==> src/rtl/bingo_game_node.sv <==
// Two-board bingo game node: number entry, number-to-cell lookup, circle marking,
// line counting and the turn handshake with the peer board over the interboard link.
module bingo_game_node #(
  parameter int N            = 5,
  parameter int NUM_W        = 5,
  parameter int LINES_TO_WIN = 1,
  parameter int TURN_TIMEOUT = 0,
  parameter int IS_MASTER    = 0
) (
  input  logic                       clk,
  input  logic                       rst,
  input  logic                       interboard_rst,
  input  logic [NUM_W-1:0]           cur_number,
  input  logic                       enter_pulse,
  input  logic                       inter_ready,
  input  logic                       rx_en,
  input  logic [2:0]                 rx_msg_type,
  input  logic [NUM_W-1:0]           rx_number,
  output logic                       transmit,
  output logic                       tx_en,
  output logic [2:0]                 tx_msg_type,
  output logic [NUM_W-1:0]           tx_number,
  output logic [NUM_W*N*N-1:0]       map,
  output logic [N*N-1:0]             circle,
  output logic [$clog2(2*N+3)-1:0]   line_count,
  output logic                       won,
  output logic                       timeout_flag
);
  localparam logic [2:0] STATE_TURN = 3'd1;
  localparam logic [2:0] SEL_NUM    = 3'd2;
  localparam logic [2:0] STATE_WIN  = 3'd3;

  localparam int CELLS = N * N;
  localparam int NUMS  = 2 ** NUM_W;
  localparam int IDX_W = (CELLS > 1) ? $clog2(CELLS) : 1;
  localparam int LC_W  = $clog2(2 * N + 3);
  localparam int TMR_W = (TURN_TIMEOUT > 1) ? $clog2(TURN_TIMEOUT) : 1;

  typedef enum logic [3:0] {
    ST_IDLE, ST_SEND_START, ST_SEL, ST_WAIT_PEER_SEL, ST_SEND_READY,
    ST_WAIT_PEER_GUESS, ST_MARK_PEER, ST_CHECK_PEER, ST_MY_GUESS,
    ST_CHECK_OWN, ST_SEND_SEL, ST_SEND_WIN, ST_FIN
  } state_t;

  state_t                       state_q;
  logic [CELLS-1:0][NUM_W-1:0]  map_q;
  logic [IDX_W-1:0]             pos_q [NUMS];
  logic [NUMS-1:0]              used_q;
  logic [NUMS-1:0]              guessed_q;
  logic [CELLS-1:0]             circle_q;
  logic [IDX_W-1:0]             cell_idx_q;
  logic                         peer_ready_q;
  logic [TMR_W-1:0]             timer_q;
  logic [NUM_W-1:0]             peer_num_q;
  logic                         transmit_q;
  logic                         tx_en_q;
  logic [2:0]                   tx_type_q;
  logic [NUM_W-1:0]             tx_num_q;
  logic [LC_W-1:0]              line_count_q;
  logic                         won_q;
  logic                         timeout_q;

  logic [LC_W-1:0]  lines_d;
  logic [N-1:0]     row_full;
  logic [N-1:0]     col_full;
  logic [N-1:0]     diag_bits;
  logic [N-1:0]     anti_bits;
  logic [NUM_W-1:0] auto_num;
  logic             auto_ok;
  logic             sel_wr;
  logic             own_valid;
  logic             auto_fire;
  logic [NUM_W-1:0] guess_num;
  logic             rx_turn;
  logic             rx_sel;
  logic             rx_win;
  logic             win_now;
  logic             send_done;

  function automatic logic is_valid(input logic [NUM_W-1:0] n);
    return (n != '0) && (32'(n) <= CELLS);
  endfunction

  // Full-line detection over the circle bitmap
  for (genvar gi = 0; gi < N; gi++) begin : g_lines
    logic [N-1:0] row_bits;
    logic [N-1:0] col_bits;
    for (genvar gj = 0; gj < N; gj++) begin : g_cell
      assign row_bits[gj] = circle_q[gi*N + gj];
      assign col_bits[gj] = circle_q[gj*N + gi];
    end
    assign row_full[gi]  = &row_bits;
    assign col_full[gi]  = &col_bits;
    assign diag_bits[gi] = circle_q[gi*N + gi];
    assign anti_bits[gi] = circle_q[gi*N + (N-1-gi)];
  end

  always_comb begin
    lines_d = '0;
    for (int i = 0; i < N; i++) begin
      lines_d = lines_d + LC_W'(row_full[i]) + LC_W'(col_full[i]);
    end
    lines_d = lines_d + LC_W'(&diag_bits) + LC_W'(&anti_bits);
  end

  // Smallest unguessed legal number, used by the turn timeout
  always_comb begin
    auto_num = '0;
    auto_ok  = 1'b0;
    for (int i = CELLS; i >= 1; i--) begin
      if (!guessed_q[i]) begin
        auto_num = NUM_W'(i);
        auto_ok  = 1'b1;
      end
    end
  end

  assign rx_turn   = rx_en && (rx_msg_type == STATE_TURN);
  assign rx_sel    = rx_en && (rx_msg_type == SEL_NUM) && is_valid(rx_number);
  assign rx_win    = rx_en && (rx_msg_type == STATE_WIN);
  assign sel_wr    = (state_q == ST_SEL) && enter_pulse && is_valid(cur_number) && !used_q[cur_number];
  assign own_valid = (state_q == ST_MY_GUESS) && enter_pulse && is_valid(cur_number)
                     && !guessed_q[cur_number];
  assign auto_fire = (TURN_TIMEOUT > 0) && (state_q == ST_MY_GUESS) && !own_valid && auto_ok
                     && (timer_q == TMR_W'(TURN_TIMEOUT - 1));
  assign guess_num = own_valid ? cur_number : auto_num;
  assign win_now   = 32'(lines_d) >= LINES_TO_WIN;
  // A send state may only exit after its launch cycle
  assign send_done = inter_ready && !tx_en_q;

  always_ff @(posedge clk) begin
    if (sel_wr) pos_q[cur_number] <= cell_idx_q;
  end

  always_ff @(posedge clk) begin
    if (rst || interboard_rst) begin
      state_q      <= ST_IDLE;
      map_q        <= '0;
      used_q       <= '0;
      guessed_q    <= '0;
      circle_q     <= '0;
      cell_idx_q   <= '0;
      peer_ready_q <= 1'b0;
      timer_q      <= '0;
      peer_num_q   <= '0;
      transmit_q   <= 1'b0;
      tx_en_q      <= 1'b0;
      tx_type_q    <= '0;
      tx_num_q     <= '0;
      line_count_q <= '0;
      won_q        <= 1'b0;
      timeout_q    <= 1'b0;
    end else begin
      tx_en_q      <= 1'b0;
      timeout_q    <= 1'b0;
      line_count_q <= lines_d;
      case (state_q)
        ST_IDLE: begin
          if (IS_MASTER != 0) begin
            if (enter_pulse) begin
              state_q    <= ST_SEND_START;
              transmit_q <= 1'b1;
              tx_en_q    <= 1'b1;
              tx_type_q  <= STATE_TURN;
              tx_num_q   <= '0;
            end
          end else if (rx_turn) begin
            state_q <= ST_SEL;
          end
        end
        ST_SEND_START: begin
          if (send_done) begin
            state_q    <= ST_SEL;
            transmit_q <= 1'b0;
          end
        end
        ST_SEL: begin
          if ((IS_MASTER != 0) && rx_turn) peer_ready_q <= 1'b1;
          if (sel_wr) begin
            map_q[cell_idx_q]  <= cur_number;
            used_q[cur_number] <= 1'b1;
            cell_idx_q         <= cell_idx_q + 1'b1;
            if (cell_idx_q == IDX_W'(CELLS - 1)) begin
              if (IS_MASTER != 0) begin
                state_q <= ST_WAIT_PEER_SEL;
              end else begin
                state_q    <= ST_SEND_READY;
                transmit_q <= 1'b1;
                tx_en_q    <= 1'b1;
                tx_type_q  <= STATE_TURN;
                tx_num_q   <= '0;
              end
            end
          end
        end
        ST_WAIT_PEER_SEL: begin
          if (peer_ready_q || rx_turn) begin
            state_q      <= ST_MY_GUESS;
            peer_ready_q <= 1'b0;
            timer_q      <= '0;
          end
        end
        ST_SEND_READY: begin
          if (send_done) begin
            state_q    <= ST_WAIT_PEER_GUESS;
            transmit_q <= 1'b0;
          end
        end
        ST_WAIT_PEER_GUESS: begin
          if (rx_sel) begin
            peer_num_q <= rx_number;
            state_q    <= ST_MARK_PEER;
          end else if (rx_win) begin
            won_q   <= 1'b0;
            state_q <= ST_FIN;
          end
        end
        ST_MARK_PEER: begin
          circle_q[pos_q[peer_num_q]] <= 1'b1;
          guessed_q[peer_num_q]       <= 1'b1;
          state_q                     <= ST_CHECK_PEER;
        end
        ST_CHECK_PEER: begin
          if (win_now) begin
            state_q    <= ST_SEND_WIN;
            transmit_q <= 1'b1;
            tx_en_q    <= 1'b1;
            tx_type_q  <= STATE_WIN;
          end else begin
            state_q <= ST_MY_GUESS;
            timer_q <= '0;
          end
        end
        ST_MY_GUESS: begin
          if (own_valid || auto_fire) begin
            circle_q[pos_q[guess_num]] <= 1'b1;
            guessed_q[guess_num]       <= 1'b1;
            tx_num_q                   <= guess_num;
            timeout_q                  <= auto_fire;
            state_q                    <= ST_CHECK_OWN;
          end else if (TURN_TIMEOUT > 0) begin
            timer_q <= timer_q + 1'b1;
          end
        end
        ST_CHECK_OWN: begin
          transmit_q <= 1'b1;
          tx_en_q    <= 1'b1;
          if (win_now) begin
            state_q   <= ST_SEND_WIN;
            tx_type_q <= STATE_WIN;
          end else begin
            state_q   <= ST_SEND_SEL;
            tx_type_q <= SEL_NUM;
          end
        end
        ST_SEND_SEL: begin
          if (send_done) begin
            state_q    <= ST_WAIT_PEER_GUESS;
            transmit_q <= 1'b0;
          end
        end
        ST_SEND_WIN: begin
          if (send_done) begin
            state_q    <= ST_FIN;
            transmit_q <= 1'b0;
            won_q      <= 1'b1;
          end
        end
        ST_FIN: begin
          if (rx_turn) begin
            state_q      <= ST_IDLE;
            map_q        <= '0;
            used_q       <= '0;
            guessed_q    <= '0;
            circle_q     <= '0;
            cell_idx_q   <= '0;
            peer_ready_q <= 1'b0;
            won_q        <= 1'b0;
          end
        end
        default: state_q <= ST_IDLE;
      endcase
    end
  end

  assign transmit     = transmit_q;
  assign tx_en        = tx_en_q;
  assign tx_msg_type  = tx_type_q;
  assign tx_number    = tx_num_q;
  assign map          = map_q;
  assign circle       = circle_q;
  assign line_count   = line_count_q;
  assign won          = won_q;
  assign timeout_flag = timeout_q;
endmodule

==> config.mk <==
export PLATFORM = asap7
export DESIGN_NAME = bingo_game_node
export DESIGN_NICKNAME = d
export VERILOG_FILES = /design/src/rtl/bingo_game_node.sv
export SDC_FILE = /design/constraint.sdc
export NUM_CORES = 1
export LEC_CHECK = 0
export BUFFER_PORTS_ARGS = -buffer_cell BUFx2_ASAP7_75t_R
export CELL_PAD_IN_SITES_DETAIL_PLACEMENT = 1
export CELL_PAD_IN_SITES_GLOBAL_PLACEMENT = 1
export CORE_MARGIN = 1
export CORE_UTILIZATION = 45
export CORNER = TC
export DETAILED_ROUTE_END_ITERATION = 8
export PLACE_DENSITY_LB_ADDON = 0.12
export SETUP_SLACK_MARGIN = 50.0
export SLEW_MARGIN = 0
export SYNTH_ARGS = -nofsm -noshare
export SYNTH_HDL_FRONTEND = slang
export SYNTH_SLANG_ARGS = --single-unit
==> constraint.sdc <==
# times in ps, capacitances in fF
create_clock -name clk -period 1769 [get_ports clk]
set_input_delay 176.9 -clock clk [delete_from_list [all_inputs] [get_ports clk]]
set_output_delay 176.9 -clock clk [all_outputs]
set_load 3 [all_outputs]
==> asap7_excerpts/config.mk <==
# From asap7/config.mk (excerpt)
# The design's config.mk overrides what is set with ?=.
export DONT_USE_CELLS          = *x1p*_ASAP7* *xp*_ASAP7*
export DONT_USE_CELLS          += SDF* ICG*
export MIN_ROUTING_LAYER       ?= M2
export MIN_CLK_ROUTING_LAYER   ?= M4
export MAX_ROUTING_LAYER       ?= M7
==> asap7_excerpts/tech.lef <==
# From asap7/lef/asap7_tech_1x_201209.lef (excerpt)
LAYER M1
  TYPE ROUTING ;
  DIRECTION VERTICAL ;
  PITCH 0.036 ;
  WIDTH 0.018 ;
END M1
LAYER M2
  TYPE ROUTING ;
  DIRECTION HORIZONTAL ;
  WIDTH 0.018 ;
  PITCH 0.045 0.036 ;
END M2
LAYER M3
  TYPE ROUTING ;
  DIRECTION VERTICAL ;
  PITCH 0.036 ;
  WIDTH 0.018 ;
END M3
LAYER M4
  TYPE ROUTING ;
  DIRECTION HORIZONTAL ;
  PITCH 0.048 ;
  WIDTH 0.024 ;
END M4
LAYER M5
  TYPE ROUTING ;
  DIRECTION VERTICAL ;
  PITCH 0.048 ;
  WIDTH 0.024 ;
END M5
LAYER M6
  TYPE ROUTING ;
  DIRECTION HORIZONTAL ;
  PITCH 0.064 ;
  WIDTH 0.032 ;
END M6
LAYER M7
  TYPE ROUTING ;
  DIRECTION VERTICAL ;
  PITCH 0.064 ;
  WIDTH 0.032 ;
  TYPE ROUTING ;
  DIRECTION VERTICAL ;
END M7
# From asap7/lef/asap7sc7p5t_28_R_1x_220121a.lef (excerpt)
SITE asap7sc7p5t
  CLASS CORE ;
  SIZE 0.054 BY 0.270 ;
END asap7sc7p5t
==> asap7_excerpts/setRC.tcl <==
# From asap7/setRC.tcl (excerpt)
# Resistance in kohm and capacitance in fF, per um of wire. Final timing uses extracted values instead.
set_layer_rc -layer M2 -resistance 4.62311E-02 -capacitance 1.84542E-01
set_layer_rc -layer M3 -resistance 3.63251E-02 -capacitance 1.53955E-01
set_layer_rc -layer M4 -resistance 2.03083E-02 -capacitance 1.89434E-01
set_layer_rc -layer M5 -resistance 1.93005E-02 -capacitance 1.71593E-01
set_layer_rc -layer M6 -resistance 1.18619E-02 -capacitance 1.76146E-01
set_layer_rc -layer M7 -resistance 1.25311E-02 -capacitance 1.47030E-01
set_wire_rc -signal -resistance 3.23151E-02 -capacitance 1.73323E-01
set_wire_rc -clock -resistance 5.13971E-02 -capacitance 1.44549E-01
==> asap7_excerpts/cells.lib <==
/* An excerpt, not the whole library; the values are those that the flow read. It holds, for a
   selection of cell families, the type with the most total area after synthesis (run 1). Some cells
   of the worst setup path after layout (run 1) are included. Delay tables are given for some arcs
   of that path, cut to the rows and columns near its slews and loads. Where several tables fit an
   arc's edges, the slowest sets its delay; tables that set no delay on this path are left out.
   Units and nominal conditions, the same in each file, are given once. Everything else is left out.
   */
/* asap7/lib/NLDM/asap7sc7p5t_AO_RVT_TT_nldm_211120.lib.gz */
library (asap7sc7p5t_AO_RVT_TT_nldm_211120) {
  delay_model : table_lookup;
  capacitive_load_unit (1,ff);
  leakage_power_unit : "1pW";
  time_unit : "1ps";
  voltage_unit : "1V";
  nom_temperature : 25;
  nom_voltage : 0.7;
  operating_conditions (PVT_0P7V_25C) {
    process : 1;
    temperature : 25;
    voltage : 0.7;
  }
  lu_table_template (delay_template_7x7_x1) {
    variable_1 : input_net_transition;
    variable_2 : total_output_net_capacitance;
  }
  cell (AO221x1_ASAP7_75t_R) {
    area : 0.1458;
    pin (Y) {
      direction : output;
      function : "(A1 * A2) + (B1 * B2) + (C)";
      max_capacitance : 46.08;
      timing () {
        related_pin : "A2";
        timing_sense : positive_unate;
        timing_type : combinational;
        when : "(A1 * !B1 * !B2 * !C)";
        cell_rise (delay_template_7x7_x1) {
          index_1 ("80, 160");
          index_2 ("0.72, 1.44, 2.88");
          values ( \
            "41.2878, 45.0792, 51.6046", \
            "51.9029, 55.8934, 62.5869" \
          );
        }
      }
    }
    pin (A1) {
      direction : input;
      capacitance : 0.47191;
    }
    pin (A2) {
      direction : input;
      capacitance : 0.437606;
    }
    pin (B1) {
      direction : input;
      capacitance : 0.517836;
    }
    pin (B2) {
      direction : input;
      capacitance : 0.484954;
    }
    pin (C) {
      direction : input;
      capacitance : 0.481658;
    }
  }
}
/* asap7/lib/NLDM/asap7sc7p5t_INVBUF_RVT_TT_nldm_220122.lib.gz */
library (asap7sc7p5t_INVBUF_RVT_TT_nldm_211120) {
  lu_table_template (delay_template_7x7_x1) {
    variable_1 : input_net_transition;
    variable_2 : total_output_net_capacitance;
  }
  cell (BUFx2_ASAP7_75t_R) {
    area : 0.0729;
    leakage_power () {
      value : 136.426;
    }
    pin (Y) {
      direction : output;
      function : "A";
      max_capacitance : 92.16;
      timing () {
        related_pin : "A";
        timing_sense : positive_unate;
        timing_type : combinational;
        cell_rise (delay_template_7x7_x1) {
          index_1 ("5, 10, 20");
          index_2 ("5.76, 11.52, 23.04");
          values ( \
            "26.5415, 38.1179, 60.9729", \
            "28.3809, 39.8884, 62.7182", \
            "31.5351, 43.0399, 65.9169" \
          );
        }
      }
    }
    pin (A) {
      direction : input;
      capacitance : 0.534279;
    }
  }
  cell (INVx1_ASAP7_75t_R) {
    area : 0.04374;
    pin (Y) {
      direction : output;
      function : "!A";
      max_capacitance : 46.08;
      timing () {
        related_pin : "A";
        timing_sense : negative_unate;
        timing_type : combinational;
        cell_fall (delay_template_7x7_x1) {
          index_1 ("80, 160");
          index_2 ("5.76, 11.52, 23.04");
          values ( \
            "47.1425, 68.0362, 105.158", \
            "63.7283, 92.1292, 134.491" \
          );
        }
      }
    }
    pin (A) {
      direction : input;
      capacitance : 0.619928;
    }
  }
}
/* asap7/lib/NLDM/asap7sc7p5t_OA_RVT_TT_nldm_211120.lib.gz */
library (asap7sc7p5t_OA_RVT_TT_nldm_211120) {
  lu_table_template (delay_template_7x7_x1) {
    variable_1 : input_net_transition;
    variable_2 : total_output_net_capacitance;
  }
  cell (OA21x2_ASAP7_75t_R) {
    area : 0.10206;
    leakage_power () {
      value : 177.822;
    }
    pin (Y) {
      direction : output;
      function : "(A1 * B) + (A2 * B)";
      max_capacitance : 92.16;
    }
    pin (A1) {
      direction : input;
      capacitance : 0.554684;
    }
    pin (A2) {
      direction : input;
      capacitance : 0.584891;
    }
    pin (B) {
      direction : input;
      capacitance : 0.572654;
    }
  }
  cell (OAI21x1_ASAP7_75t_R) {
    area : 0.11664;
    pin (Y) {
      direction : output;
      function : "(!A1 * !A2) + (!B)";
      max_capacitance : 46.08;
      timing () {
        related_pin : "B";
        timing_sense : negative_unate;
        timing_type : combinational;
        when : "(!A1 * A2)";
        cell_rise (delay_template_7x7_x1) {
          index_1 ("20, 40, 80, 160");
          index_2 ("11.52, 23.04");
          values ( \
            "33.3176, 56.1454", \
            "40.9278, 63.4128", \
            "55.1024, 79.0053", \
            "75.889, 107.361" \
          );
        }
      }
    }
    pin (A1) {
      direction : input;
      capacitance : 1.1124;
    }
    pin (A2) {
      direction : input;
      capacitance : 0.952497;
    }
    pin (B) {
      direction : input;
      capacitance : 1.25069;
    }
  }
}
/* asap7/lib/NLDM/asap7sc7p5t_SEQ_RVT_TT_nldm_220123.lib */
library (asap7sc7p5t_SEQ_RVT_TT_nldm_220123) {
  cell (DFFHQNx1_ASAP7_75t_R) {
    area : 0.2916;
    leakage_power () {
      value : 229.737;
    }
    pin (QN) {
      direction : output;
      function : "IQN";
      max_capacitance : 46.08;
    }
    pin (CLK) {
      direction : input;
      capacitance : 0.474736;
    }
    pin (D) {
      direction : input;
      capacitance : 0.558822;
    }
    ff (IQN,IQNN) {
      clocked_on : "CLK";
      next_state : "!D";
    }
  }
}
/* asap7/lib/NLDM/asap7sc7p5t_SIMPLE_RVT_TT_nldm_211120.lib.gz */
library (asap7sc7p5t_SIMPLE_RVT_TT_nldm_211120) {
  lu_table_template (delay_template_7x7_x1) {
    variable_1 : input_net_transition;
    variable_2 : total_output_net_capacitance;
  }
  cell (AND4x1_ASAP7_75t_R) {
    area : 0.10206;
    pin (Y) {
      direction : output;
      function : "(A * B * C * D)";
      max_capacitance : 46.08;
      timing () {
        related_pin : "B";
        timing_sense : positive_unate;
        timing_type : combinational;
        cell_rise (delay_template_7x7_x1) {
          index_1 ("10, 20");
          index_2 ("1.44, 2.88");
          values ( \
            "33.2194, 40.2012", \
            "35.3909, 42.3627" \
          );
        }
      }
    }
    pin (A) {
      direction : input;
      capacitance : 0.59462;
    }
    pin (B) {
      direction : input;
      capacitance : 0.552521;
    }
    pin (C) {
      direction : input;
      capacitance : 0.549304;
    }
    pin (D) {
      direction : input;
      capacitance : 0.567779;
    }
  }
  cell (NAND2x1_ASAP7_75t_R) {
    area : 0.08748;
    leakage_power () {
      value : 91.2355;
    }
    pin (Y) {
      direction : output;
      function : "(!A) + (!B)";
      max_capacitance : 46.08;
    }
    pin (A) {
      direction : input;
      capacitance : 0.990183;
    }
    pin (B) {
      direction : input;
      capacitance : 0.990331;
    }
  }
  cell (NOR2x1_ASAP7_75t_R) {
    area : 0.08748;
    leakage_power () {
      value : 82.0628;
    }
    pin (Y) {
      direction : output;
      function : "(!A * !B)";
      max_capacitance : 46.08;
    }
    pin (A) {
      direction : input;
      capacitance : 1.00136;
    }
    pin (B) {
      direction : input;
      capacitance : 1.01718;
    }
  }
  cell (OR3x2_ASAP7_75t_R) {
    area : 0.10206;
    pin (Y) {
      direction : output;
      function : "(A) + (B) + (C)";
      max_capacitance : 92.16;
      timing () {
        related_pin : "B";
        timing_sense : positive_unate;
        timing_type : combinational;
        cell_fall (delay_template_7x7_x1) {
          index_1 ("20, 40");
          index_2 ("11.52, 23.04");
          values ( \
            "59.6367, 79.4103", \
            "64.4207, 84.1853" \
          );
        }
      }
    }
    pin (A) {
      direction : input;
      capacitance : 0.59146;
    }
    pin (B) {
      direction : input;
      capacitance : 0.551112;
    }
    pin (C) {
      direction : input;
      capacitance : 0.58047;
    }
  }
}
# Use of the excerpt's cells after synthesis (run 1)
# cell_type n area_um2
set synth_cell_usage {}
lappend synth_cell_usage {DFFHQNx1 368 107.309}
lappend synth_cell_usage {OA21x2 317 32.353}
lappend synth_cell_usage {NAND2x1 231 20.208}
lappend synth_cell_usage {NOR2x1 158 13.822}
lappend synth_cell_usage {BUFx2 186 13.559}
lappend synth_cell_usage {INVx1 302 13.209}
lappend synth_cell_usage {AND4x1 56 5.715}
lappend synth_cell_usage {OAI21x1 47 5.482}
lappend synth_cell_usage {AO221x1 20 2.916}
lappend synth_cell_usage {OR3x2 1 0.102}
lappend synth_cell_usage {{other types (38)} 878 90.367}
lappend synth_cell_usage {{all cells} 2564 305.043}

# Cell delays on the worst setup path of the routed design (run 1)
# Loads are pin plus wire capacitance. Wire resistance can move a delay away from a plain table lookup.
dict set report layout_path_start {
  kind {input to register}
  input_arrival_ps 176.9
}
# cell_type pins edges input_wire_delay_ps input_slew_ps fanout load_cap_fF arc_delay_ps out_arrival_ps
set layout_arcs {}
lappend layout_arcs {BUFx2 {A -> Y} {rise -> rise} 0.1 0.2 25 19.27 47.7 224.7}
lappend layout_arcs {INVx1 {A -> Y} {rise -> fall} 7.8 98.5 19 12.29 74.1 306.7}
lappend layout_arcs {OA211x2 {C -> Y} {fall -> fall} 4.1 104.5 2 1.86 72.2 383.0}
lappend layout_arcs {OA21x2 {A1 -> Y} {fall -> fall} 0.1 21.8 1 0.63 26.1 409.1}
lappend layout_arcs {OR5x1 {E -> Y} {fall -> fall} 0.0 8.6 4 2.61 56.5 465.7}
lappend layout_arcs {OR3x2 {B -> Y} {fall -> fall} 0.3 31.5 21 16.94 68.3 534.2}
lappend layout_arcs {OAI21x1 {B -> Y} {fall -> rise} 6.2 78.3 27 19.32 68.6 609.0}
lappend layout_arcs {BUFx3 {A -> Y} {rise -> rise} 5.1 184.0 35 26.09 73.6 687.6}
lappend layout_arcs {AO221x1 {A2 -> Y} {rise -> rise} 7.5 92.3 1 0.69 42.7 737.8}
lappend layout_arcs {AND4x1 {B -> Y} {rise -> rise} 0.1 14.4 2 2.15 37.5 775.4}
lappend layout_arcs {NOR3x1 {B -> Y} {rise -> fall} 0.2 29.7 1 0.88 18.5 794.1}
lappend layout_arcs {OR4x1 {B -> Y} {fall -> fall} 0.2 25.0 7 8.33 67.6 861.9}
lappend layout_arcs {OR3x1 {C -> Y} {fall -> fall} 2.7 69.8 2 2.71 47.8 912.4}
lappend layout_arcs {OAI22x1 {A2 -> Y} {fall -> rise} 0.3 26.8 1 0.77 16.3 928.9}
dict set report layout_capture {
  arrival_time_ps 929.0
  required_ps 1839.7
  setup_slack_ps 910.7
}

==> flow_summary.toml, run 1 <==
[placed_design]
hpwlAfterDp_mm = 6.15
preCtsSetupSlack_ps = 847
gpl.final_weighted_congestion = 0.597
io_buffers = 182

[layout]
post-route-util_pct = 47.7
num_antenna_cells = 0
flow.area_growth_from_synthesis_pct = 5.30
layout-drive-gt1-share_pct = 34.2
final_net_count = 2607

[logic_synthesis]
synth_top_cell_area_share_pct = 35.2
netlist-cell-type-count = 48
seq_area_frac_synth_pct = 35.2
netlist_top_cells_area = "DFFHQNx1_ASAP7_75t_R (35%), OA21x2_ASAP7_75t_R (11%), NAND2x1_ASAP7_75t_R (6.6%)"
async_flop_share_pct = 0
ys_seq_elements = 368
synth.avg_cell_area_um2 = 0.119
synthCells = 2564
ys_warn_count = 3
mappedNetlistArea_um2 = 305
synth.largest_area_cell = "DFFHQNx1_ASAP7_75t_R"
yosys_most_used_dff = "DFFHQNx1_ASAP7_75t_R"

[clock_network]
cts_post_setup_buffers_inserted = 0
insertion_delay_ps = 95
clkTransAtPathRegs_ps = 17
cts-root-to-sink-buffers = 3
clock-root-buffer = "BUFx8_ASAP7_75t_R"
cts_repair_resize_count = 0
cts_made_buffers = 23
clkSinkCount = 368
post_cts_hold_buffer_count = 0
clock_tree.htree_level_count = 1
tritoncts = "done"

[drt]
detail_route.vias_per_cell = 8.34
detail_route.drc_violations = 0
postRouteWirelength_mm = 8.65
routed_wire_length_per_instance_um = 3.05
drt_first_iter_violations = 686
drt.antenna.violating_nets = 0
dr.pass1.iters = 4
routed-via-count = 23659

[pwr]
total_power_mw = 0.525
vdd.ir_drop.worst_mv = 0.867
total_leakage_power_nw = 343
power_per_cell_area_mw_per_mm2 = 1630

[timing]
worst_hold_slack_ps = 53.6
final.setup.tns_ps = 0
hold_violations = 0
final.period_utilization_pct = 48.5
clock.fmax_mhz = 1170
timing.final.ws_setup_ps = 911
slew_violations = 0
setup_violations = 0
maxSlewHeadroom_pct = 13.3
worst_slew_pin_slew_ps = 278
rsz0062_at_grt = "no"
min_period_ps = 858
clock_skew_ps = 9.74

[setup_path]
critical_path_peak_fanout = 35
worst_r2r_path_depth = 12
r2r-start = "state_q[0]"
critPathRequiredTime_ps = 1840
critPathLaunchType = "input pin"
critical_path_class = "input pin to flop"
worst_ep_arrival_time_ps = 929
timing.rr.end = "circle[6]"
reg2reg_setup_slack_ps = 972
crit_path_end_kind = "flop"
critPathLaunch = "cur_number[1]"

[global_route]
grt_start_max_net_pins = 167
grt_use_total_pct = 12.7
first_global_vias = 21108
wire_length_of_the_first_global_routing_pass_mm = 12.7
gr-total-overflow = 0

[job]
max_cap_viol_count = 0

[floorplan]
fp-row-count = 96
floorplan.die.width_um = 28.0
die_area_um2 = 786
floorplan.initialDensity_pct = 45.3
ios = 185
die_height_um = 28.0
fp.coreArea_um2 = 673

[hold_path]
hold_worst_path_end = "guessed_q[26]"
hold-path-cell-count = 1
hold_path.class = "flop to flop"
hold_path.startpoint = "guessed_q[26]"

[outcome]
outcome = "finished, final reports clean"
-- cell usage after synthesis (all sizes together) (4+ instances only) --
master,number
DFFHQN,368
AO21,131
AO221,20
OR4,27
OA33,4
NOR3,4
OR3,117
AO22,18
NAND3,7
NOR2,158
AOI22,7
AOI211,11
FA,8
AO211,5
OA211,107
AO33,4
INV,302
NAND2,234
OR5,19
BUF,206
OAI21,47
OAI22,22
AOI21,10
AND3,124
AO32,22
OR2,41
OA21,317
AND2,150
AND4,57
-- critical path, cell delays in order --
cell                 delay [ps]
BUFx2_ASAP7_75t_R            48
INVx1_ASAP7_75t_R            74
OA211x2_ASAP7_75t_R          72
OA21x2_ASAP7_75t_R           26
OR5x1_ASAP7_75t_R            57
OR3x2_ASAP7_75t_R            68
OAI21x1_ASAP7_75t_R          69
BUFx3_ASAP7_75t_R            74
AO221x1_ASAP7_75t_R          43
AND4x1_ASAP7_75t_R           38
NOR3x1_ASAP7_75t_R           19
OR4x1_ASAP7_75t_R            68
OR3x1_ASAP7_75t_R            48
OAI22x1_ASAP7_75t_R          16
-- flip-flops by register name (all words and copies together) (netlist names), named ones only --
| signal | cells |
|---|---|
| map | 125 |
| pos_q | 125 |
| used_q | 32 |
| guessed_q | 28 |
| circle | 25 |
| cell_idx_q | 5 |
| peer_num_q | 5 |
| tx_number | 5 |
| line_count | 4 |
| state_q | 4 |
| tx_msg_type | 2 |
| transmit | 1 |
| tx_en | 1 |
| won | 1 |
-- layout by cell type (no fill, tap or decap), types with 6 or more instances in the layout --
master                instances
BUFx2_ASAP7_75t_R           183
AO22x1_ASAP7_75t_R           15
BUFx3_ASAP7_75t_R            12
OR2x2_ASAP7_75t_R            41
DFFHQNx1_ASAP7_75t_R        367
NAND3x1_ASAP7_75t_R           7
FAx1_ASAP7_75t_R              8
OAI22x1_ASAP7_75t_R          22
OR4x1_ASAP7_75t_R            27
BUFx16f_ASAP7_75t_R          20
AND4x1_ASAP7_75t_R           56
NOR2x1_ASAP7_75t_R          158
AO221x1_ASAP7_75t_R          20
NAND2x1_ASAP7_75t_R         231
AO21x1_ASAP7_75t_R          131
AOI21x1_ASAP7_75t_R          10
AOI22x1_ASAP7_75t_R           7
OR5x1_ASAP7_75t_R            19
INVx1_ASAP7_75t_R           302
AND2x2_ASAP7_75t_R          149
OA21x2_ASAP7_75t_R          317
OA211x2_ASAP7_75t_R         107
OAI21x1_ASAP7_75t_R          47
OR3x1_ASAP7_75t_R           116
AND3x1_ASAP7_75t_R          124
AO32x1_ASAP7_75t_R           22
BUFx10_ASAP7_75t_R            6
AOI211x1_ASAP7_75t_R         11
-- routing by layer --
metal	up-vias	global-route usage, %	wire length (um)
M7	-	0	0
M6	0	0	0
M5	0	1.43	143
M4	152	1.68	655
M3	1397	26.6	4290
M2	13391	31.4	3560
M1	8719	-	-
-- cell type report --
| class | instances | area, um2 |
|---|---|---|
| fillers | 4559 | 352 |
| multi-input cells | 1687 | 169 |
| flip-flops and latches | 368 | 107 |
| repair buffers | 196 | 15.0 |
| inverters | 302 | 13.2 |
| clock buffers | 34 | 9.26 |
| well taps | 241 | 7.03 |
| clock inverters | 7 | 0.846 |
| tie cells | 2 | 0.0875 |
-- report_power, final --
part	leakage (nW)	internal [mW]	switching (mW)
Combinational	248	0.0245	0.0274
Clock	15.2	0.112	0.0933
Sequential	79.8	0.258	0.00863
Total	343	0.395	0.129
-- how the worst max path moves through the flow --
| stage | cells past startpoint | to | slack [ps] |
|---|---|---|---|
| 2_1_floorplan | 19 | state_q[0] | 1075 |
| 4_1_cts | 14 | circle[6] | 936 |
| 5_1_grt | 14 | circle[6] | 902 |
| 3_3_place_gp | 14 | circle[17] | 859 |
| 3_5_place_dp | 14 | circle[22] | 847 |
| 6_report | 14 | circle[6] | 911 |
-- logic make-up after synthesis --
logic type / after synthesis / synth area share, %
compound gates: 733 / 26.5
other cells: 1 / 0.0143
xor+xnor: 4 / 0.210
fa+ha+maj: 10 / 0.621
flops: 368 / 35.2
simple gates: 940 / 27.9
buf+inv: 508 / 9.57
-- stage by stage --
stage / cells / cell area (um2)
detailed placement: 2795 / 311
CTS: 2836 / 321
global placement: 2795 / 311
floorplan: 2565 / 305
global route: 2837 / 321
finish: 2837 / 321
(Power assumes the default switching activity.)
==> run 2: changes to the inputs <==
==> constraint.sdc (replaced) <==
# times in ps, capacitances in fF
create_clock -name clk -period 845 [get_ports clk]
set_input_delay 84.5 -clock clk [delete_from_list [all_inputs] [get_ports clk]]
set_output_delay 84.5 -clock clk [all_outputs]
set_load 3 [all_outputs]
==> run 2 against run 1 <==
  * Worst setup slack lost 830 ps
  * Design area is essentially flat
  * Critical path depth grew 4
  * Clock-buffer cell count shrank 1
  * Non-clock buffer count grew 13
  * Clock power grew 97%
  * Routed wire length shrank 1.4%
  * Register-to-register slack lost 890 ps
  * Sequential share of layout area is essentially flat
  * Clock skew grew 1.9 ps
  * Global-route usage shrank 0.090 points
  * Utilization is essentially flat
  * Critical path type is now flop to flop
  * Critical endpoint is now state_q[0]
  * Highest routed layer unchanged
==> flow_summary.toml, run 2 (synthesis gave the netlist of run 1 again) <==
[outcome]
outcome = "finished, final reports clean"

[setup_path]
crit_path_frequent_cell = "FAx1_ASAP7_75t_R"
path_delay_family = "adder cells"
crit_path_end_kind = "flop"
critical_path.cell_chain = "OR5x1, INVx1, FAx1, INVx1, FAx1, INVx1, FAx1, INVx1, FAx1, OR2x2, FAx1, FAx1, INVx1, OR4x1, AO21x1, AND3x1, OR3x1, OA211x2"
worst_path_max_delay_cell = "FAx1_ASAP7_75t_R"
critPathRequiredTime_ps = 932
critPathLaunch = "circle[8]"
crit_path_max_incr_delay_ps = 73
r2r-start = "circle[8]"
critPathLaunchType = "flop"
worst_ep_arrival_time_ps = 848
critical_path_class = "flop to flop"
cp_num_buf_inv = 5
critical_path_peak_fanout = 5

[placed_design]
gpl.final_weighted_congestion = 0.604
hpwlAfterDp_mm = 6.14
placement.cell_area_um2 = 312
io_buffers = 182

[drt]
routed_wire_length_per_instance_um = 2.99
detail_route.vias_per_cell = 8.27
detail_route.drc_violations = 0
postRouteWirelength_mm = 8.53
drt_first_iter_violations = 613
routed-via-count = 23571
drt.antenna.violating_nets = 0
dr.pass1.iters = 5

[layout]
final_design_area_no_fill_um2 = 321
mostFrequentLayoutCell = "DFFHQNx1_ASAP7_75t_R"
layout-drive-gt1-share_pct = 34.5
post-route-util_pct = 47.7
mostFrequentLayoutCells = "DFFHQNx1_ASAP7_75t_R (367), OA21x2_ASAP7_75t_R (317), INVx1_ASAP7_75t_R (302), NAND2x1_ASAP7_75t_R (231), BUFx2_ASAP7_75t_R (187)"
final_net_count = 2619
flow.area_growth_from_synthesis_pct = 5.36
num_antenna_cells = 0

[clock_network]
cts_made_buffers = 22
cts-root-to-sink-buffers = 3
clock_tree.htree_level_count = 1
clock-root-buffer = "BUFx8_ASAP7_75t_R"
insertion_delay_ps = 99
cts_repair_resize_count = 0
post_cts_hold_buffer_count = 0
clkSinkCount = 368
cts_post_setup_buffers_inserted = 0
tritoncts = "done"
clkTransAtPathRegs_ps = 17

[global_route]
gr-total-overflow = 0
grt_start_max_net_pins = 138
grt_use_total_pct = 12.6
wire_length_of_the_first_global_routing_pass_mm = 12.6
first_global_vias = 21359

[floorplan]
fp-row-count = 96
die_area_um2 = 786
fp.coreArea_um2 = 673
floorplan.initialDensity_pct = 45.3
die_height_um = 28.0
floorplan.die.width_um = 28.0
ios = 185

[job]
max_cap_viol_count = 0

[timing]
final.setup.tns_ps = 0
maxSlewHeadroom_pct = 14.9
final.period_utilization_pct = 90.0
worst_hold_slack_ps = 21.2
rsz0062_at_grt = "no"
hold_violations = 0
clock_skew_ps = 11.6
worst_slew_pin_slew_ps = 272
min_period_ps = 761
clock.fmax_mhz = 1310
slew_violations = 0
setup_violations = 0

[pwr]
total_leakage_power_nw = 343
power_per_cell_area_mw_per_mm2 = 3330
switching_power_mw = 0.270
total_power_mw = 1.07
power_report.internal_total_mw = 0.800
p_clk_share_pct = 37.6
vdd.ir_drop.worst_mv = 1.92
power.combinational.fraction_pct = 10.3
power_switching_share_pct = 25.2
proportion_of_power_drawn_by_flip_flops_and_latches_pct = 52.0

[hold_path]
hold_path.startpoint = "rx_number[0]"
hold_path.class = "input pin to flop"
[run 2: cell types whose count changed in the layout (fill, tap and decap cells not counted)]
cell	change
BUFx24_ASAP7_75t_R	-2
INVx5_ASAP7_75t_R	-2
BUFx4f_ASAP7_75t_R	-1
INVx6_ASAP7_75t_R	+1
BUFx3_ASAP7_75t_R	+12
CKINVDCx10_ASAP7_75t_R	-1
BUFx2_ASAP7_75t_R	+4
BUFx10_ASAP7_75t_R	-2
CKINVDCx11_ASAP7_75t_R	+1
BUFx16f_ASAP7_75t_R	-1
BUFx6f_ASAP7_75t_R	+2
CKINVDCx5p33_ASAP7_75t_R	+1
[run 2: routing by layer]
layer / wire length [um] / GRT usage (%) / share of wire (%) / vias up
M1: - / - / - / 8743
M4: 638 / 2.09 / 7.5 / 160
M3: 4240 / 26.8 / 50 / 1269
M5: 174 / 1.64 / 2.0 / 0
M7: 0 / 0 / 0 / -
M2: 3470 / 30.2 / 41 / 13399
M6: 0 / 0 / 0 / 0
[run 2: layout make-up]
class | instances | area (um2)
tap | 241 | 7.03
clock buffer | 33 | 8.27
sequential | 368 | 107
fill | 4557 | 352
inverter | 302 | 13.2
tie | 2 | 0.0875
clock inverter | 7 | 1.11
timing repair buffer | 209 | 15.9
multi-input combinational | 1687 | 169
[run 2: final timing paths]
kind | end | slack, ps | cells past startpoint
setup reg to reg | state_q[0] | 84 | 18
hold / removal | flop | 21 | 2
hold reg to reg | guessed_q[26] | 55 | 1
setup / recovery | state_q[0] | 84 | 18
[run 2: metrics by stage]
stage | worst slack (ps) | instances
4_1_cts | 79.3 | 2849
3_5_place_dp | 98.8 | 2809
6_report | 84.3 | 2849
5_1_grt | 51.9 | 2849
2_1_floorplan | 151 | 2565
3_3_place_gp | 109 | 2809
[run 2: power by group through the flow]
stage / registers, mW / logic [mW] / clock network (mW)
2_1_floorplan: 0.571 / 0.0987 / 0
3_3_place_gp: 0.575 / 0.108 / 0
3_5_place_dp: 0.575 / 0.109 / 0
4_1_cts: 0.558 / 0.110 / 0.406
5_1_grt: 0.557 / 0.115 / 0.420
6_report: 0.557 / 0.111 / 0.403
==> run 3: changes to the inputs <==
==> constraint.sdc (replaced) <==
# times in ps, capacitances in fF
create_clock -name clk -period 845 [get_ports clk]
set_input_delay 126.75 -clock clk [delete_from_list [all_inputs] [get_ports clk]]
set_output_delay 126.75 -clock clk [all_outputs]
set_load 3 [all_outputs]
==> run 3 against run 2 <==
  * Final cell count barely moved
  * Design area about the same
  * Clock-buffer cell count is 2 higher
  * Non-clock buffer count is 1 lower
  * Global-route usage up 0.14 points
  * Sequential share of layout area about the same
  * Register-to-register slack about the same
  * Clock power about the same
  * Worst setup slack better by 1.2 ps
  * Critical endpoint unchanged
  * Largest cell class unchanged
  * Largest power group unchanged
==> flow_summary.toml, run 3 (synthesis gave the netlist of run 1 again) <==
[outcome]
outcome = "finished, final reports clean"

[clock_network]
cts_made_buffers = 22
tritoncts = "done"
insertion_delay_ps = 99
post_cts_hold_buffer_count = 0
clkTransAtPathRegs_ps = 19
cts-root-to-sink-buffers = 3
clock_tree.htree_level_count = 1
clock-root-buffer = "BUFx8_ASAP7_75t_R"
cts_post_setup_buffers_inserted = 0
clkSinkCount = 368

[global_route]
grt_busiest_layer = "M2"
grt_use_total_pct = 12.7
grtUsagem3_pct = 26.8
wire_length_of_the_first_global_routing_pass_mm = 12.8
gr-total-overflow = 0
grt_start_max_net_pins = 167
gr-usage-m4_pct = 1.74
grt.m2_usage_pct = 31.2
first_global_vias = 21272

[timing]
setup_violations = 0
clock_skew_ps = 11.9
hold_violations = 0
worst_slew_pin_slew_ps = 270
maxSlewHeadroom_pct = 15.5
rsz0062_at_grt = "no"
final.period_utilization_pct = 89.9
min_period_ps = 759
slew_violations = 0
final.setup.tns_ps = 0
clock.fmax_mhz = 1320

[floorplan]
die_area_um2 = 786
fp.coreArea_um2 = 673
floorplan.die.width_um = 28.0
die_height_um = 28.0
fp-row-count = 96
ios = 185
floorplan.initialDensity_pct = 45.3

[drt]
routed_wire_length_per_instance_um = 3.04
postRouteWirelength_mm = 8.65
drt.antenna.violating_nets = 0
routed-via-count = 23564
drt_first_iter_violations = 563
detail_route.vias_per_cell = 8.28
dr.pass1.iters = 4
detail_route.drc_violations = 0

[pwr]
switching_power_mw = 0.265
p_clk_share_pct = 37.7
power_report.internal_total_mw = 0.805
power.combinational.fraction_pct = 10.2
power_per_cell_area_mw_per_mm2 = 3330
vdd.ir_drop.worst_mv = 1.81
proportion_of_power_drawn_by_flip_flops_and_latches_pct = 52.1
total_leakage_power_nw = 343
power_switching_share_pct = 24.7

[layout]
nFillCells = 4584
num_antenna_cells = 0
flow.area_growth_from_synthesis_pct = 5.31
layout-drive-gt1-share_pct = 34.5
final_net_count = 2618
mostFrequentLayoutCells = "DFFHQNx1_ASAP7_75t_R (367), OA21x2_ASAP7_75t_R (317), INVx1_ASAP7_75t_R (302), NAND2x1_ASAP7_75t_R (231), BUFx2_ASAP7_75t_R (184)"
final_design_area_no_fill_um2 = 321
mostFrequentLayoutCell = "DFFHQNx1_ASAP7_75t_R"

[job]
max_cap_viol_count = 0

[setup_path]
critical_path_class = "flop to flop"
critical_path_peak_fanout = 5
critPathRequiredTime_ps = 932
crit_path_end_kind = "flop"
critPathLaunchType = "flop"
worst_ep_arrival_time_ps = 846

[placed_design]
hpwlAfterDp_mm = 6.18
placement.cell_area_um2 = 312
gpl.final_weighted_congestion = 0.616
io_buffers = 182

[hold_path]
hold_path.class = "flop to flop"
-- run 3: cell types whose count changed in the layout (fill, tap and decap cells not counted) --
cell	previous run	this run
BUFx4f_ASAP7_75t_R	2	7
BUFx2_ASAP7_75t_R	187	184
BUFx3_ASAP7_75t_R	24	22
BUFx6f_ASAP7_75t_R	2	3
CKINVDCx5p33_ASAP7_75t_R	1	0
INVx3_ASAP7_75t_R	4	3
INVx6_ASAP7_75t_R	1	0
OR4x1_ASAP7_75t_R	27	26
OR4x2_ASAP7_75t_R	0	1
-- run 3: stage by stage --
| step | util (%) | power [mW] | hold WS [ps] | std cells | setup WS (ps) |
|---|---|---|---|---|---|
| detailed placement | 46.3 | 0.684 | 54.5 | 2808 | 83.5 |
| global placement | 46.3 | 0.682 | 53.6 | 2808 | 92.7 |
| global route | 47.7 | 1.09 | 56.9 | 2847 | 59.0 |
| finish | 47.7 | 1.07 | 54.4 | 2847 | 85.5 |
| CTS | 47.7 | 1.07 | 54.5 | 2847 | 74.3 |
| floorplan | - | 0.669 | 51.9 | 2565 | 151 |
-- run 3: cell type report --
cell class	count	area [um2]	area share [%]
clock inverters	4	0.598	0.186
inverters	302	13.2	4.11
flip-flops and latches	368	107	33.4
multi-input cells	1687	169	52.5
well taps	241	7.03	2.19
repair buffers	208	15.8	4.93
clock buffers	35	8.63	2.69
tie cells	2	0.0875	0.0272
-- run 3: worst max-delay path, cell delays in order, from the launching register on --
cell and delay, ps:
DFFHQNx1_ASAP7_75t_R 73, OR5x1_ASAP7_75t_R 54, INVx1_ASAP7_75t_R 17, FAx1_ASAP7_75t_R 50
INVx1_ASAP7_75t_R 20, FAx1_ASAP7_75t_R 57, INVx1_ASAP7_75t_R 20, FAx1_ASAP7_75t_R 49
INVx1_ASAP7_75t_R 19, FAx1_ASAP7_75t_R 73, OR2x2_ASAP7_75t_R 38, FAx1_ASAP7_75t_R 30
FAx1_ASAP7_75t_R 50, INVx1_ASAP7_75t_R 17, OR4x2_ASAP7_75t_R 61, AO21x1_ASAP7_75t_R 31
AND3x1_ASAP7_75t_R 18, OR3x1_ASAP7_75t_R 28, OA211x2_ASAP7_75t_R 35
-- run 3: metal layers --
| layer | share of wire, % | wire length, um |
|---|---|---|
| M7 | 0 | 0 |
| M6 | 0 | 0 |
| M5 | 2.1 | 178 |
| M4 | 7.2 | 626 |
| M3 | 50 | 4290 |
| M2 | 41 | 3550 |
-- run 3: what timing repair did --
| action | 4_1_cts | 5_1_grt |
|---|---|---|
| endpoints found under the hold margin | 0 | 0 |
| gates resized for setup | 0 | 1 |
| setup endpoints to repair | 0 | 1 |
-- run 3: path summary, 6_finish.rpt --
check	startpoint	end	slack, ps	cells after the start
min reg2reg	guessed_q[26]	guessed_q[26]	54	1
min	guessed_q[26]	guessed_q[26]	54	1
max reg2reg	circle[8]	state_q[0]	86	18
max	circle[8]	state_q[0]	86	18
-- run 3: power by group through the flow --
stage | clock (mW) | sequential, mW | combinational (mW)
2_1_floorplan | 0 | 0.571 | 0.0987
3_3_place_gp | 0 | 0.576 | 0.107
3_5_place_dp | 0 | 0.576 | 0.108
4_1_cts | 0.407 | 0.559 | 0.109
5_1_grt | 0.421 | 0.558 | 0.113
6_report | 0.403 | 0.558 | 0.109
